--- src/rtl/muldiv_unit_if.sv ---
// Handshake bundle between the EX stage and the iterative multiply/divide unit.
// The unit owns HI/LO and drives busy for the stall logic.
interface muldiv_unit_if #(
   parameter int WIDTH = 32
);
   logic             start;
   logic [1:0]       op;
   logic [WIDTH-1:0] a;
   logic [WIDTH-1:0] b;
   logic             mthi;
   logic             mtlo;
   logic             busy;
   logic             done;
   logic [WIDTH-1:0] hi;
   logic [WIDTH-1:0] lo;

   modport master (
      output start, op, a, b, mthi, mtlo,
      input  busy, done, hi, lo
   );

   modport slave (
      input  start, op, a, b, mthi, mtlo,
      output busy, done, hi, lo
   );
endinterface

--- src/rtl/muldiv_unit.sv ---
// Iterative MULT/MULTU/DIV/DIVU unit with HI/LO registers.
// Magnitude datapath: shift-add multiply, restoring divide, sign fix at end.
module muldiv_unit #(
   parameter int WIDTH = 32
) (
   input logic          clk,
   input logic          rst_n,
   muldiv_unit_if.slave bus
);
   localparam int CW = $clog2(WIDTH);

   typedef enum logic [1:0] {
      IDLE,
      CALC,
      FIX
   } state_e;

   state_e             state_q, state_d;
   logic [1:0]         op_q, op_d;
   logic               qneg_q, qneg_d;
   logic               rneg_q, rneg_d;
   logic [WIDTH-1:0]   mb_q, mb_d;
   logic [2*WIDTH-1:0] acc_q, acc_d;
   logic [CW-1:0]      cnt_q, cnt_d;
   logic [WIDTH-1:0]   hi_q, hi_d;
   logic [WIDTH-1:0]   lo_q, lo_d;
   logic               done_q, done_d;

   logic               a_neg, b_neg;
   logic [WIDTH-1:0]   mag_a, mag_b;
   logic [WIDTH:0]     mul_sum;
   logic [2*WIDTH-1:0] mul_next;
   logic [WIDTH:0]     div_top;
   logic               div_ge;
   logic [WIDTH-1:0]   div_rem;
   logic [2*WIDTH-1:0] div_next;
   logic [2*WIDTH-1:0] mul_res;
   logic [WIDTH-1:0]   q_fix, r_fix;

   assign a_neg = ~bus.op[0] & bus.a[WIDTH-1];
   assign b_neg = ~bus.op[0] & bus.b[WIDTH-1];
   assign mag_a = a_neg ? -bus.a : bus.a;
   assign mag_b = b_neg ? -bus.b : bus.b;

   // acc = {partial product, remaining multiplier bits}
   assign mul_sum  = {1'b0, acc_q[2*WIDTH-1:WIDTH]} + {1'b0, mb_q};
   assign mul_next = acc_q[0] ? {mul_sum, acc_q[WIDTH-1:1]}
                              : {1'b0, acc_q[2*WIDTH-1:1]};

   // acc = {partial remainder, dividend bits / quotient bits}
   assign div_top  = {acc_q[2*WIDTH-1:WIDTH], acc_q[WIDTH-1]};
   assign div_ge   = div_top >= {1'b0, mb_q};
   assign div_rem  = div_top[WIDTH-1:0] - mb_q;
   assign div_next = div_ge
      ? {div_rem, acc_q[WIDTH-2:0], 1'b1}
      : {div_top[WIDTH-1:0], acc_q[WIDTH-2:0], 1'b0};

   assign mul_res = qneg_q ? -acc_q : acc_q;
   assign q_fix   = qneg_q ? -acc_q[WIDTH-1:0] : acc_q[WIDTH-1:0];
   assign r_fix   = rneg_q ? -acc_q[2*WIDTH-1:WIDTH]
                           : acc_q[2*WIDTH-1:WIDTH];

   always_comb begin
      state_d = state_q;
      op_d    = op_q;
      qneg_d  = qneg_q;
      rneg_d  = rneg_q;
      mb_d    = mb_q;
      acc_d   = acc_q;
      cnt_d   = cnt_q;
      hi_d    = hi_q;
      lo_d    = lo_q;
      done_d  = 1'b0;
      unique case (state_q)
         IDLE: begin
            if (bus.mthi) hi_d = bus.a;
            if (bus.mtlo) lo_d = bus.a;
            if (bus.start) begin
               op_d    = bus.op;
               // b=0 keeps the quotient positive so lo ends as all ones
               qneg_d  = (a_neg ^ b_neg) & (~bus.op[1] | (|bus.b));
               rneg_d  = bus.op[1] & a_neg;
               mb_d    = mag_b;
               acc_d   = {{WIDTH{1'b0}}, mag_a};
               cnt_d   = '0;
               state_d = CALC;
            end
         end
         CALC: begin
            acc_d = op_q[1] ? div_next : mul_next;
            cnt_d = cnt_q + 1'b1;
            if (cnt_q == CW'(WIDTH - 1)) state_d = FIX;
         end
         FIX: begin
            if (op_q[1]) begin
               hi_d = r_fix;
               lo_d = q_fix;
            end else begin
               hi_d = mul_res[2*WIDTH-1:WIDTH];
               lo_d = mul_res[WIDTH-1:0];
            end
            done_d  = 1'b1;
            state_d = IDLE;
         end
         default: state_d = IDLE;
      endcase
   end

   always_ff @(posedge clk or negedge rst_n) begin
      if (!rst_n) begin
         state_q <= IDLE;
         op_q    <= '0;
         qneg_q  <= 1'b0;
         rneg_q  <= 1'b0;
         mb_q    <= '0;
         acc_q   <= '0;
         cnt_q   <= '0;
         hi_q    <= '0;
         lo_q    <= '0;
         done_q  <= 1'b0;
      end else begin
         state_q <= state_d;
         op_q    <= op_d;
         qneg_q  <= qneg_d;
         rneg_q  <= rneg_d;
         mb_q    <= mb_d;
         acc_q   <= acc_d;
         cnt_q   <= cnt_d;
         hi_q    <= hi_d;
         lo_q    <= lo_d;
         done_q  <= done_d;
      end
   end

   assign bus.busy = (state_q != IDLE);
   assign bus.done = done_q;
   assign bus.hi   = hi_q;
   assign bus.lo   = lo_q;
endmodule

--- src/flat_wrapper.sv ---
// flat-port wrapper written by rule: the top's interface ports become plain ports
module muldiv_unit_flat 
#(
   parameter int WIDTH = 32
)
  (clk, rst_n, bus_start, bus_op, bus_a, bus_b, bus_mthi, bus_mtlo, bus_busy, bus_done, bus_hi, bus_lo);
  muldiv_unit_if #(.WIDTH(WIDTH)) bus_i ();
  input logic clk;
  input logic rst_n;
  input wire logic [$bits(bus_i.start)-1:0] bus_start;
  input wire logic [$bits(bus_i.op)-1:0] bus_op;
  input wire logic [$bits(bus_i.a)-1:0] bus_a;
  input wire logic [$bits(bus_i.b)-1:0] bus_b;
  input wire logic [$bits(bus_i.mthi)-1:0] bus_mthi;
  input wire logic [$bits(bus_i.mtlo)-1:0] bus_mtlo;
  output wire logic [$bits(bus_i.busy)-1:0] bus_busy;
  output wire logic [$bits(bus_i.done)-1:0] bus_done;
  output wire logic [$bits(bus_i.hi)-1:0] bus_hi;
  output wire logic [$bits(bus_i.lo)-1:0] bus_lo;
  assign bus_i.start = bus_start;
  assign bus_i.op = bus_op;
  assign bus_i.a = bus_a;
  assign bus_i.b = bus_b;
  assign bus_i.mthi = bus_mthi;
  assign bus_i.mtlo = bus_mtlo;
  assign bus_busy = bus_i.busy;
  assign bus_done = bus_i.done;
  assign bus_hi = bus_i.hi;
  assign bus_lo = bus_i.lo;
  muldiv_unit #(.WIDTH(WIDTH)) u_core (.clk(clk), .rst_n(rst_n), .bus(bus_i));
endmodule
--- config.mk ---
export PLATFORM = ihp-sg13g2
export DESIGN_NAME = muldiv_unit_flat
export DESIGN_NICKNAME = d
export VERILOG_FILES = /design/src/rtl/muldiv_unit_if.sv /design/src/rtl/muldiv_unit.sv /design/src/flat_wrapper.sv
export SDC_FILE = /design/constraint.sdc
export NUM_CORES = 1
export LEC_CHECK = 0
export BUFFER_PORTS_ARGS = -buffer_cell sg13g2_buf_4
export CELL_PAD_IN_SITES_DETAIL_PLACEMENT = 2
export CELL_PAD_IN_SITES_GLOBAL_PLACEMENT = 2
export CORE_ASPECT_RATIO = 1.1
export CORE_MARGIN = 24
export CORE_UTILIZATION = 39
export CTS_BUF_LIST = sg13g2_buf_8
export DETAILED_ROUTE_END_ITERATION = 6
export PLACE_DENSITY = 0.91
export SETUP_SLACK_MARGIN = 0.02
export SLEW_MARGIN = 15
export SYNTH_ARGS = -nofsm -noshare
export SYNTH_HDL_FRONTEND = slang
export SYNTH_SLANG_ARGS = --single-unit
--- constraint.sdc ---
create_clock -name clk -period 3.6 [get_ports clk]
set_clock_uncertainty 0.1 [all_clocks]
set_input_delay 0.36 -clock clk [delete_from_list [all_inputs] [get_ports clk]]
set_output_delay 0.36 -clock clk [all_outputs]
set_load 0.03 [all_outputs]
--- ihp-sg13g2_excerpts/config.mk ---
# From ihp-sg13g2/config.mk (excerpt)
# The design's config.mk overrides what is set with ?=.
export DONT_USE_CELLS += \
sg13g2_lgcp_1 \
sg13g2_sighold \
sg13g2_slgcp_1 \
sg13g2_dfrbp_2
export MIN_ROUTING_LAYER    ?= Metal2
export MAX_ROUTING_LAYER    ?= Metal5
--- ihp-sg13g2_excerpts/tech.lef ---
# From ihp-sg13g2/lef/sg13g2_tech.lef (excerpt)
LAYER Metal2
  TYPE ROUTING ;
  DIRECTION VERTICAL ;
  PITCH 0.48 ;
  WIDTH 0.20 ;
END Metal2
LAYER Metal3
  TYPE ROUTING ;
  DIRECTION HORIZONTAL ;
  PITCH 0.42 ;
  WIDTH 0.20 ;
END Metal3
LAYER Metal4
  TYPE ROUTING ;
  DIRECTION VERTICAL ;
  PITCH 0.48 ;
  WIDTH 0.20 ;
END Metal4
LAYER Metal5
  TYPE ROUTING ;
  DIRECTION HORIZONTAL ;
  PITCH 0.42 ;
  WIDTH 0.20 ;
END Metal5
# From ihp-sg13g2/lef/sg13g2_stdcell.lef (excerpt)
SITE CoreSite
  CLASS CORE ;
  SIZE 0.48 BY 3.78 ;
END CoreSite
--- ihp-sg13g2_excerpts/setRC.tcl ---
# From ihp-sg13g2/setRC.tcl (excerpt)
# Resistance in kohm and capacitance in pF, per um of wire. Final timing uses extracted values instead.
set_layer_rc -layer Metal2 -resistance 2.53519E-03 -capacitance 1.69121E-04
set_layer_rc -layer Metal3 -resistance 1.54329E-03 -capacitance 1.82832E-04
set_layer_rc -layer Metal4 -resistance 6.31424E-04 -capacitance 1.66454E-04
set_layer_rc -layer Metal5 -resistance 6.84051E-04 -capacitance 8.57431E-05
set_wire_rc -signal -resistance 2.07259E-03 -capacitance 1.73072E-04
set_wire_rc -clock -resistance 2.48603E-03 -capacitance 1.44812E-04
--- ihp-sg13g2_excerpts/cells.lib ---
/* Excerpt of the cell library that the flow read, with its values unchanged. It holds, for a
   selection of cell families, the type with the most instances after synthesis. It also covers part
   of the worst setup path after synthesis. Delay tables are given for some arcs of that path, cut
   to the rows and columns near its slews and loads. Further tables are examples, with their first
   few index points only. Everything else is left out. */
/* ihp-sg13g2/lib/sg13g2_stdcell_typ_1p20V_25C.lib */
library (sg13g2_stdcell_typ_1p20V_25C) {
  delay_model : table_lookup;
  capacitive_load_unit (1,pf);
  leakage_power_unit : "1pW";
  time_unit : "1ns";
  voltage_unit : "1V";
  nom_temperature : 25;
  nom_voltage : 1.2;
  operating_conditions (sg13g2_stdcell_typ_1p20V_25C) {
    process : 1;
    temperature : 25;
    voltage : 1.2;
  }
  power_lut_template (POWER_7x7ds1) {
    variable_1 : input_transition_time;
    variable_2 : total_output_net_capacitance;
  }
  lu_table_template (TIMING_DELAY_7x7ds1) {
    variable_1 : input_net_transition;
    variable_2 : total_output_net_capacitance;
  }
  cell (sg13g2_a21oi_1) {
    area : 9.072;
    pin (Y) {
      direction : "output";
      function : "!((A1*A2)+B1)";
      timing () {
        related_pin : "A2";
        timing_sense : negative_unate;
        timing_type : combinational;
        cell_fall (TIMING_DELAY_7x7ds1) {
          index_1 ("0.0186, 0.0966, 0.174");
          index_2 ("0.001, 0.0234");
          values ( \
            "0.0437264, 0.138243", \
            "0.0725252, 0.175583", \
            "0.0914559, 0.207923" \
          );
        }
      }
    }
    pin (A1) {
      direction : "input";
      capacitance : 0.00301392;
      rise_capacitance : 0.00298592;
      fall_capacitance : 0.00304192;
    }
    pin (A2) {
      direction : "input";
      capacitance : 0.00304949;
      rise_capacitance : 0.00309582;
      fall_capacitance : 0.00300316;
    }
    pin (B1) {
      direction : "input";
      capacitance : 0.00287829;
      rise_capacitance : 0.0029488;
      fall_capacitance : 0.00280779;
    }
  }
  cell (sg13g2_buf_1) {
    area : 7.2576;
    cell_leakage_power : 110.317;
    pin (X) {
      direction : "output";
      function : "A";
    }
    pin (A) {
      direction : "input";
      capacitance : 0.00226339;
      rise_capacitance : 0.00229273;
      fall_capacitance : 0.00223405;
    }
  }
  cell (sg13g2_buf_2) {
    area : 9.072;
    pin (X) {
      direction : "output";
      function : "A";
      timing () {
        related_pin : "A";
        timing_sense : positive_unate;
        timing_type : combinational;
        cell_fall (TIMING_DELAY_7x7ds1) {
          index_1 ("0.0186, 0.0966");
          index_2 ("0.001, 0.0468");
          values ( \
            "0.0610477, 0.122568", \
            "0.0973287, 0.160149" \
          );
        }
      }
    }
    pin (A) {
      direction : "input";
      capacitance : 0.00261926;
      rise_capacitance : 0.002663;
      fall_capacitance : 0.00257552;
    }
  }
  cell (sg13g2_dfrbpq_1) {
    area : 48.9888;
    pin (Q) {
      direction : "output";
      function : "IQ";
      timing () {
        related_pin : "CLK";
        timing_sense : non_unate;
        timing_type : rising_edge;
        cell_fall (TIMING_DELAY_7x7ds1) {
          index_1 ("0.0186, 0.0966");
          index_2 ("0.001, 0.0234");
          values ( \
            "0.154285, 0.209118", \
            "0.191894, 0.246853" \
          );
        }
      }
    }
    pin (CLK) {
      direction : "input";
      capacitance : 0.00276968;
      rise_capacitance : 0.00296935;
      fall_capacitance : 0.00253673;
    }
    pin (D) {
      direction : "input";
      capacitance : 0.00141962;
      rise_capacitance : 0.00140953;
      fall_capacitance : 0.00142972;
    }
    pin (RESET_B) {
      direction : "input";
      capacitance : 0.00508666;
      rise_capacitance : 0.00509659;
      fall_capacitance : 0.00507838;
    }
    ff (IQ,IQN) {
      clear : "RESET_B'";
      clocked_on : "CLK";
      next_state : "D";
    }
  }
  cell (sg13g2_inv_2) {
    area : 7.2576;
    pin (Y) {
      direction : "output";
      function : "!(A)";
      timing () {
        related_pin : "A";
        timing_sense : negative_unate;
        timing_type : combinational;
        cell_fall (TIMING_DELAY_7x7ds1) {
          index_1 ("0.0966, 0.174");
          index_2 ("0.001, 0.0468");
          values ( \
            "0.0342181, 0.117249", \
            "0.0429622, 0.15119" \
          );
        }
      }
    }
    pin (A) {
      direction : "input";
      capacitance : 0.00567488;
      rise_capacitance : 0.0057764;
      fall_capacitance : 0.00557335;
    }
  }
  cell (sg13g2_nand2_1) {
    area : 7.2576;
    cell_leakage_power : 81.2456;
    pin (Y) {
      direction : "output";
      function : "!(A*B)";
    }
    pin (A) {
      direction : "input";
      capacitance : 0.00288593;
      rise_capacitance : 0.00292764;
      fall_capacitance : 0.00284422;
    }
    pin (B) {
      direction : "input";
      capacitance : 0.00297812;
      rise_capacitance : 0.00309603;
      fall_capacitance : 0.0028602;
    }
  }
  cell (sg13g2_nand4_1) {
    area : 10.8864;
    pin (Y) {
      direction : "output";
      function : "!(A*B*C*D)";
      timing () {
        related_pin : "B";
        timing_sense : negative_unate;
        timing_type : combinational;
        cell_fall (TIMING_DELAY_7x7ds1) {
          index_1 ("0.0186, 0.0966, 0.174");
          index_2 ("0.001, 0.0234");
          values ( \
            "0.0712232, 0.249198", \
            "0.0971045, 0.281225", \
            "0.115536, 0.311595" \
          );
        }
      }
    }
    pin (A) {
      direction : "input";
      capacitance : 0.00287103;
      rise_capacitance : 0.00290247;
      fall_capacitance : 0.00283958;
    }
    pin (B) {
      direction : "input";
      capacitance : 0.00301034;
      rise_capacitance : 0.00310698;
      fall_capacitance : 0.00291369;
    }
    pin (C) {
      direction : "input";
      capacitance : 0.00302907;
      rise_capacitance : 0.00313842;
      fall_capacitance : 0.00291972;
    }
    pin (D) {
      direction : "input";
      capacitance : 0.00299934;
      rise_capacitance : 0.00312127;
      fall_capacitance : 0.00287742;
    }
  }
  cell (sg13g2_nor4_2) {
    area : 21.7728;
    pin (Y) {
      direction : "output";
      function : "!(A+B+C+D)";
      timing () {
        related_pin : "C";
        timing_sense : negative_unate;
        timing_type : combinational;
        cell_rise (TIMING_DELAY_7x7ds1) {
          index_1 ("0.0186, 0.0966");
          index_2 ("0.001, 0.0468");
          values ( \
            "0.0914896, 0.366506", \
            "0.115165, 0.392629" \
          );
        }
      }
    }
    pin (A) {
      direction : "input";
      capacitance : 0.00575888;
      rise_capacitance : 0.00569235;
      fall_capacitance : 0.0058254;
    }
    pin (B) {
      direction : "input";
      capacitance : 0.00571716;
      rise_capacitance : 0.00569981;
      fall_capacitance : 0.0057345;
    }
    pin (C) {
      direction : "input";
      capacitance : 0.00567206;
      rise_capacitance : 0.00570015;
      fall_capacitance : 0.00564397;
    }
    pin (D) {
      direction : "input";
      capacitance : 0.00553397;
      rise_capacitance : 0.00571868;
      fall_capacitance : 0.00534926;
    }
  }
  cell (sg13g2_o21ai_1) {
    area : 9.072;
    cell_leakage_power : 126.64;
    pin (Y) {
      direction : "output";
      function : "!((A1+A2)*B1)";
    }
    pin (A1) {
      direction : "input";
      capacitance : 0.00337155;
      rise_capacitance : 0.00346418;
      fall_capacitance : 0.00327892;
    }
    pin (A2) {
      direction : "input";
      capacitance : 0.0033406;
      rise_capacitance : 0.00352754;
      fall_capacitance : 0.00315366;
    }
    pin (B1) {
      direction : "input";
      capacitance : 0.00320963;
      rise_capacitance : 0.00329962;
      fall_capacitance : 0.00311964;
    }
  }
  cell (sg13g2_or4_1) {
    area : 14.5152;
    pin (X) {
      direction : "output";
      function : "(A+B+C+D)";
      timing () {
        related_pin : "A";
        timing_sense : positive_unate;
        timing_type : combinational;
        cell_fall (TIMING_DELAY_7x7ds1) {
          index_1 ("0.0186, 0.0966, 0.174");
          index_2 ("0.001, 0.0234");
          values ( \
            "0.186325, 0.273292", \
            "0.21251, 0.299456", \
            "0.231399, 0.318971" \
          );
        }
      }
    }
    pin (A) {
      direction : "input";
      capacitance : 0.00258785;
      rise_capacitance : 0.00260102;
      fall_capacitance : 0.00257468;
    }
    pin (B) {
      direction : "input";
      capacitance : 0.00249715;
      rise_capacitance : 0.00253225;
      fall_capacitance : 0.00246206;
    }
    pin (C) {
      direction : "input";
      capacitance : 0.00246439;
      rise_capacitance : 0.00251537;
      fall_capacitance : 0.00241342;
    }
    pin (D) {
      direction : "input";
      capacitance : 0.00238229;
      rise_capacitance : 0.00248657;
      fall_capacitance : 0.00227801;
    }
  }
  cell (sg13g2_xnor2_1) {
    area : 14.5152;
    cell_leakage_power : 194.767;
    pin (Y) {
      direction : "output";
      function : "!(A^B)";
      internal_power () {
        related_pin : "B";
        rise_power (POWER_7x7ds1) {
          index_1 ("0.0186, 0.0966, 0.174");
          index_2 ("0.001, 0.0234");
          values ( \
            "0.00795466, 0.0079216", \
            "0.00761747, 0.00777512", \
            "0.00762305, 0.00778906" \
          );
        }
      }
    }
    pin (A) {
      direction : "input";
      capacitance : 0.00562179;
      rise_capacitance : 0.00565498;
      fall_capacitance : 0.0055886;
    }
    pin (B) {
      direction : "input";
      capacitance : 0.00508831;
      rise_capacitance : 0.00510961;
      fall_capacitance : 0.00506701;
    }
  }
}
---- Use of the excerpt's cells after synthesis ----
instances and area
  cell type                      number  total area (sq um)
  o21ai_1                        288     2612.7
  buf_1                          234     1698.3
  nand2_1                        232     1683.8
  xnor2_1                        184     2670.8
  dfrbpq_1                       171     8377.1
  a21oi_1                        111     1007.0
  buf_2                          27      244.9
  or4_1                          10      145.2
  nand4_1                        9       98.0
  nor4_2                         6       130.6
  inv_2                          1       7.3
  types not in the excerpt (23)  815     7908.9
  total                          2088    26584.5

---- Cell delays on the worst setup path before layout ----
Ideal clock, no wire load.
start of the path
  path kind ............................... flip-flop to flip-flop
  launch clock arrival .................... 0.0000 ns
arcs
  cell type  pins      edge in and out  input transition (ns)  fanout  load (pF)  cell delay (ns)  output arrival (ns)
  dfrbpq_1   CLK to Q  rise to fall     0.0000                 1       0.0084     0.1635           0.1635
  buf_8      A to X    fall to fall     0.0358                 6       0.0188     0.0775           0.2410
  or4_1      A to X    fall to fall     0.0232                 1       0.0036     0.1978           0.4387
  buf_4      A to X    fall to fall     0.0438                 3       0.0114     0.0818           0.5205
  nor4_2     C to Y    fall to rise     0.0248                 4       0.0123     0.1614           0.6818
  nand4_1    B to Y    rise to fall     0.1655                 1       0.0026     0.1272           0.8091
  buf_2      A to X    fall to fall     0.0845                 4       0.0108     0.1050           0.9141
  or4_1      A to X    fall to fall     0.0319                 1       0.0036     0.2007           1.1148
  buf_4      A to X    fall to fall     0.0438                 5       0.0151     0.0844           1.1991
  or3_1      B to X    fall to fall     0.0274                 1       0.0036     0.1398           1.3390
  buf_4      A to X    fall to fall     0.0360                 4       0.0146     0.0803           1.4192
  nor4_2     D to Y    fall to rise     0.0269                 2       0.0089     0.1126           1.5318
  inv_2      A to Y    rise to fall     0.1392                 2       0.0060     0.0496           1.5815
  o21ai_1    A2 to Y   fall to rise     0.0348                 1       0.0039     0.0849           1.6664
  buf_4      A to X    rise to rise     0.0769                 6       0.0191     0.1170           1.7834
  o21ai_1    B1 to Y   rise to fall     0.0385                 1       0.0036     0.0472           1.8306
  buf_4      A to X    fall to fall     0.0478                 5       0.0189     0.0889           1.9195
  nor4_2     D to Y    fall to rise     0.0303                 1       0.0087     0.1127           2.0321
  buf_8      A to X    rise to rise     0.1398                 7       0.0212     0.1156           2.1477
  a21oi_1    A2 to Y   rise to fall     0.0298                 1       0.0051     0.0652           2.2130
  xnor2_1    B to Y    fall to fall     0.0728                 1       0.0030     0.1023           2.3153
  a221oi_1   A2 to Y   fall to rise     0.0444                 1       0.0014     0.1323           2.4476
at the end point
  arrival time ............................ 2.4476 ns
  data required time ...................... 3.3610 ns
  slack ................................... 0.9134 ns

==> impl_results.md <==
* Status: finished with violations
* Failing checks: max-fanout violations
* Vias in the first global route at around 16000
* H-tree depth at 5
* Post-synthesis compound-gate area fraction at 20.98%
* Max Freq at 297.3 MHz
* Final hold viol count at 0
* Critical Path Slowest Stage Cell: or4_1
* Clk pwr share at about an eighth
* Overall routing resource usage at 11.30%
* Number of gates resized after CTS at 0
* Cell chain of the critical path: or4_1 > nor4_2 > nand4_1 > or4_1 > or3_1 > nor4_2 > inv_2 > o21ai_1 > o21ai_1 > nor4_2 > buf_2 > a21oi_1 > xnor2_1 > a221oi_1
* Max-fanout violation count at 1
* Syn. warnings at 1
* ANT cells at 0
* Pre-Repair DR Iteration Count at 4
* Fillers at roughly 4600
* TritonCTS clock tree: done
* RSZ-0062 raised after global routing: no
* Area contributors post-synth: dfrbpq_1, xnor2_1, o21ai_1
* P per Cell Area at 477.4 nW/um^2
* Post-synthesis mux area share at 1.092%
* Final wirelength at 84220 um
* Sw power at 0.006106 W
* Top delay family on crit path: simple AND/OR/NAND/NOR gates
* Max cap viols at 0
* Reg power frac at approximately a third
* Initial cell density of the core at 39.84%
* Vias post-DR at 15726
* Final Power at 0.01389 W
* DP Wirelength at 66140 um
* Min-delay worst type: in2reg
* # Taps at 0
* Top-area cell type share of the netlist area at 31.51%
* Post-synthesis simple-gate area fraction at 23.40%
* CTS Buf Count at 49
* Post-route setup TNS at 0 ns
* Clk sinks at 171
* Fin crit share at 93.43%
* Internal at roughly 0.0078 W
* Endpoint class of the critical path: flop
* Ratio of cells with drive above 1 in the final layout at under 10%
* Initial antenna violation count at 0
* Max-slew headroom at 68.70%
* Largest net degree at the start of global routing at 17
* Clock Path Buffers at 3
* Average size of a mapped cell at 12.73 sq um
* Slowest stage delay, CP at 0.37 ns
* Origin of the critical flop-to-flop path: u_core.acc_q[2]
* Io pins at 137
* Global-route wire length before repair at 125700 um
* XOR/XNOR Fraction of Synth Area at 12.61%
* Wirelength per Cell at 38.05 um
* RD Place Congestion at around 0.55
* Reg2Reg Depth at 14
* Synthesized netlist cell count at 2088
* Port bufs at 136
* Crit path from: u_core.acc_q[2]
* Least-Margin Pin Slew at roughly 0.8 ns
* CP Class: reg2reg
* Synth Register Bits at 171
* Latest clock arrival within the worst-skew pair at roughly 0.32 ns
* Root Driver: buf_8
* WP depth at 14
* 1st-iter DRT viols at 1017
* Die W at just under 300 um
* Nets at 2275
* Core area at approximately 67000 sq um
* # rows at between 70 and 80
* WP buf/inv at 2
* R2R Setup Slk at 0.24 ns
* Slew Viols, Final at 0
* FF-to-FF End: u_core.bus.hi[15]
* Post-Syn Area at 26590 sq um
* Total grt overflow at 0
* Reg clk slew, reported paths at 0.03 ns
* Remaining antenna violation count at 0
* Synthesis-to-finish area growth at 9.465%
* Setup-failing EPs final at 0
* Residual DRC at 0
* Largest family of logic cells by synthesized area: simple AND/OR/NAND/NOR gates
* Seq/Total Area, Yosys at a little under a third
* Area leader, netlist: dfrbpq_1
* CTS Hold Bufs at 0
* Critical Path End: u_core.bus.hi[15]
* Static Leak at 2452 nW
* Die Footprint at around 96000 sq um
* Share of total power in combinational logic at 54.9%
* Chip height at roughly 320 um
* Sw Share at 43.95%
* CP Launch Type: flop
* Synth cell types at 34
* DR vias/cell at 7.106
* Cell mode on critical path: nor4_2
* Worst EP required at 3.67 ns
* Syn_nets at 2159
* Post-layout min period at 3.364 ns
* Worst-path fanout max at 6
* VDD IR max at 17.82 mV
* Worst EP arrival at 3.43 ns
[worst min path at each step]
stage | startpoint | endpoint | depth (start not counted)
2_1_floorplan | u_core.cnt_q[3] | u_core.cnt_q[3] | 2
3_3_place_gp | u_core.cnt_q[3] | u_core.cnt_q[3] | 2
3_5_place_dp | u_core.bus.lo[6] | u_core.bus.lo[6] | 2
4_1_cts | bus_op[1] | u_core.rneg_q | 3
5_1_grt | bus_op[1] | u_core.rneg_q | 3
6_report | bus_op[1] | u_core.rneg_q | 3
[synth_stat cells]
cell type and n:
xor2_1 47, dfrbpq_1 171, nand3_1 38, or2_1 22
buf_4 12, nor4_1 28, a221oi_1 44, o21ai_1 288
nor3_2 1, a22oi_1 98, buf_8 2, and4_1 7
buf_1 234, mux2_1 16, nor2_1 151, a21o_1 19
inv_1 109, nand2_1 232, nand2b_2 2, a21oi_1 111
or3_1 7, nand4_1 9, buf_2 27, nor4_2 6
and2_1 29, nand2b_1 64, nor2b_1 45, nand3b_1 6
xnor2_1 184, inv_2 1, or4_1 10, a21oi_2 1
and3_1 13, nor3_1 54
[cell families (layout without fill, tap and decap cells)]
group	count (synthesis)	after routing
compound gates	561	561
xor+xnor	231	231
simple gates	724	724
flops	171	171
mux	16	16
buf+inv	385	510
[worst min-delay path, cell delays in order]
cell and delay (ns):
buf_4 0.07, nand3_1 0.04, o21ai_1 0.05
[stage by stage]
| step | hold slack, ns | util, % | worst slack (ns) | cell area (sq um) | std cells |
|---|---|---|---|---|---|
| floorplan | 0.1624 | - | 0.9134 | 26590 | 2088 |
| global placement | 0.1739 | 41.76 | 0.5659 | 27870 | 2150 |
| detailed placement | 0.1821 | 41.76 | 0.2861 | 27870 | 2150 |
| CTS | 0.1248 | 43.58 | 0.2190 | 29080 | 2210 |
| global route | 0.1046 | 43.62 | 0.07034 | 29100 | 2213 |
| finish | 0.1403 | 43.62 | 0.2365 | 29100 | 2213 |
[sequential cells by signal, summed over array words and instances (netlist names)]
name             flops
u_core.mb_q         32
u_core.bus.done      1
u_core.bus.lo       32
u_core.bus.hi       32
u_core.rneg_q        1
u_core.cnt_q         5
u_core.qneg_q        1
u_core.acc_q        64
u_core.op_q          1
u_core.state_q       2
[what timing repair did]
| action | 4_1_cts | 5_1_grt |
|---|---|---|
| setup endpoints to repair | 0 | 3 |
| setup buffers | 0 | 3 |
| hold endpoints to repair | 0 | 0 |
[cell usage in the layout, fill, tap and decap left out, types with 19 or more instances in the layout]
master,netlist,routed
a21o_1,19,19
a21oi_1,111,111
a221oi_1,44,44
a22oi_1,98,98
and2_1,29,29
buf_1,234,201
buf_4,12,137
buf_8,2,49
dfrbpq_1,171,171
inv_1,109,120
nand2_1,232,232
nand2b_1,64,64
nand3_1,38,38
nor2_1,151,151
nor2b_1,45,45
nor3_1,54,54
nor4_1,28,28
o21ai_1,288,288
or2_1,22,22
xnor2_1,184,184
xor2_1,47,47
[power by group through the flow]
stage	Sequential [W]	Clock, W	Combinational [W]
detailed placement	0.00461	0	0.00737
global route	0.00470	0.00173	0.00831
global placement	0.00455	0	0.00698
finish	0.00461	0.00165	0.00763
floorplan	0.00431	0	0.00542
CTS	0.00460	0.00164	0.00753
[layout make-up]
| type | instances | area [sq um] | share of cell area [%] |
|---|---|---|---|
| clock inverter | 11 | 59.88 | 0.2057 |
| inverter | 110 | 600.6 | 2.063 |
| clock buffer | 49 | 1156 | 3.971 |
| multi-input combinational | 1532 | 15450 | 53.07 |
| timing repair buffer | 340 | 3466 | 11.91 |
| sequential | 171 | 8377 | 28.78 |
[routing by layer]
metal	global-route usage (%)	routed length, um	vias up
Metal1	-	-	7349
Metal2	28.95	43630	7765
Metal3	16.73	35380	612
Metal4	0.9526	5207	0
Metal5	0	0	-
(Power assumes the default switching activity.)
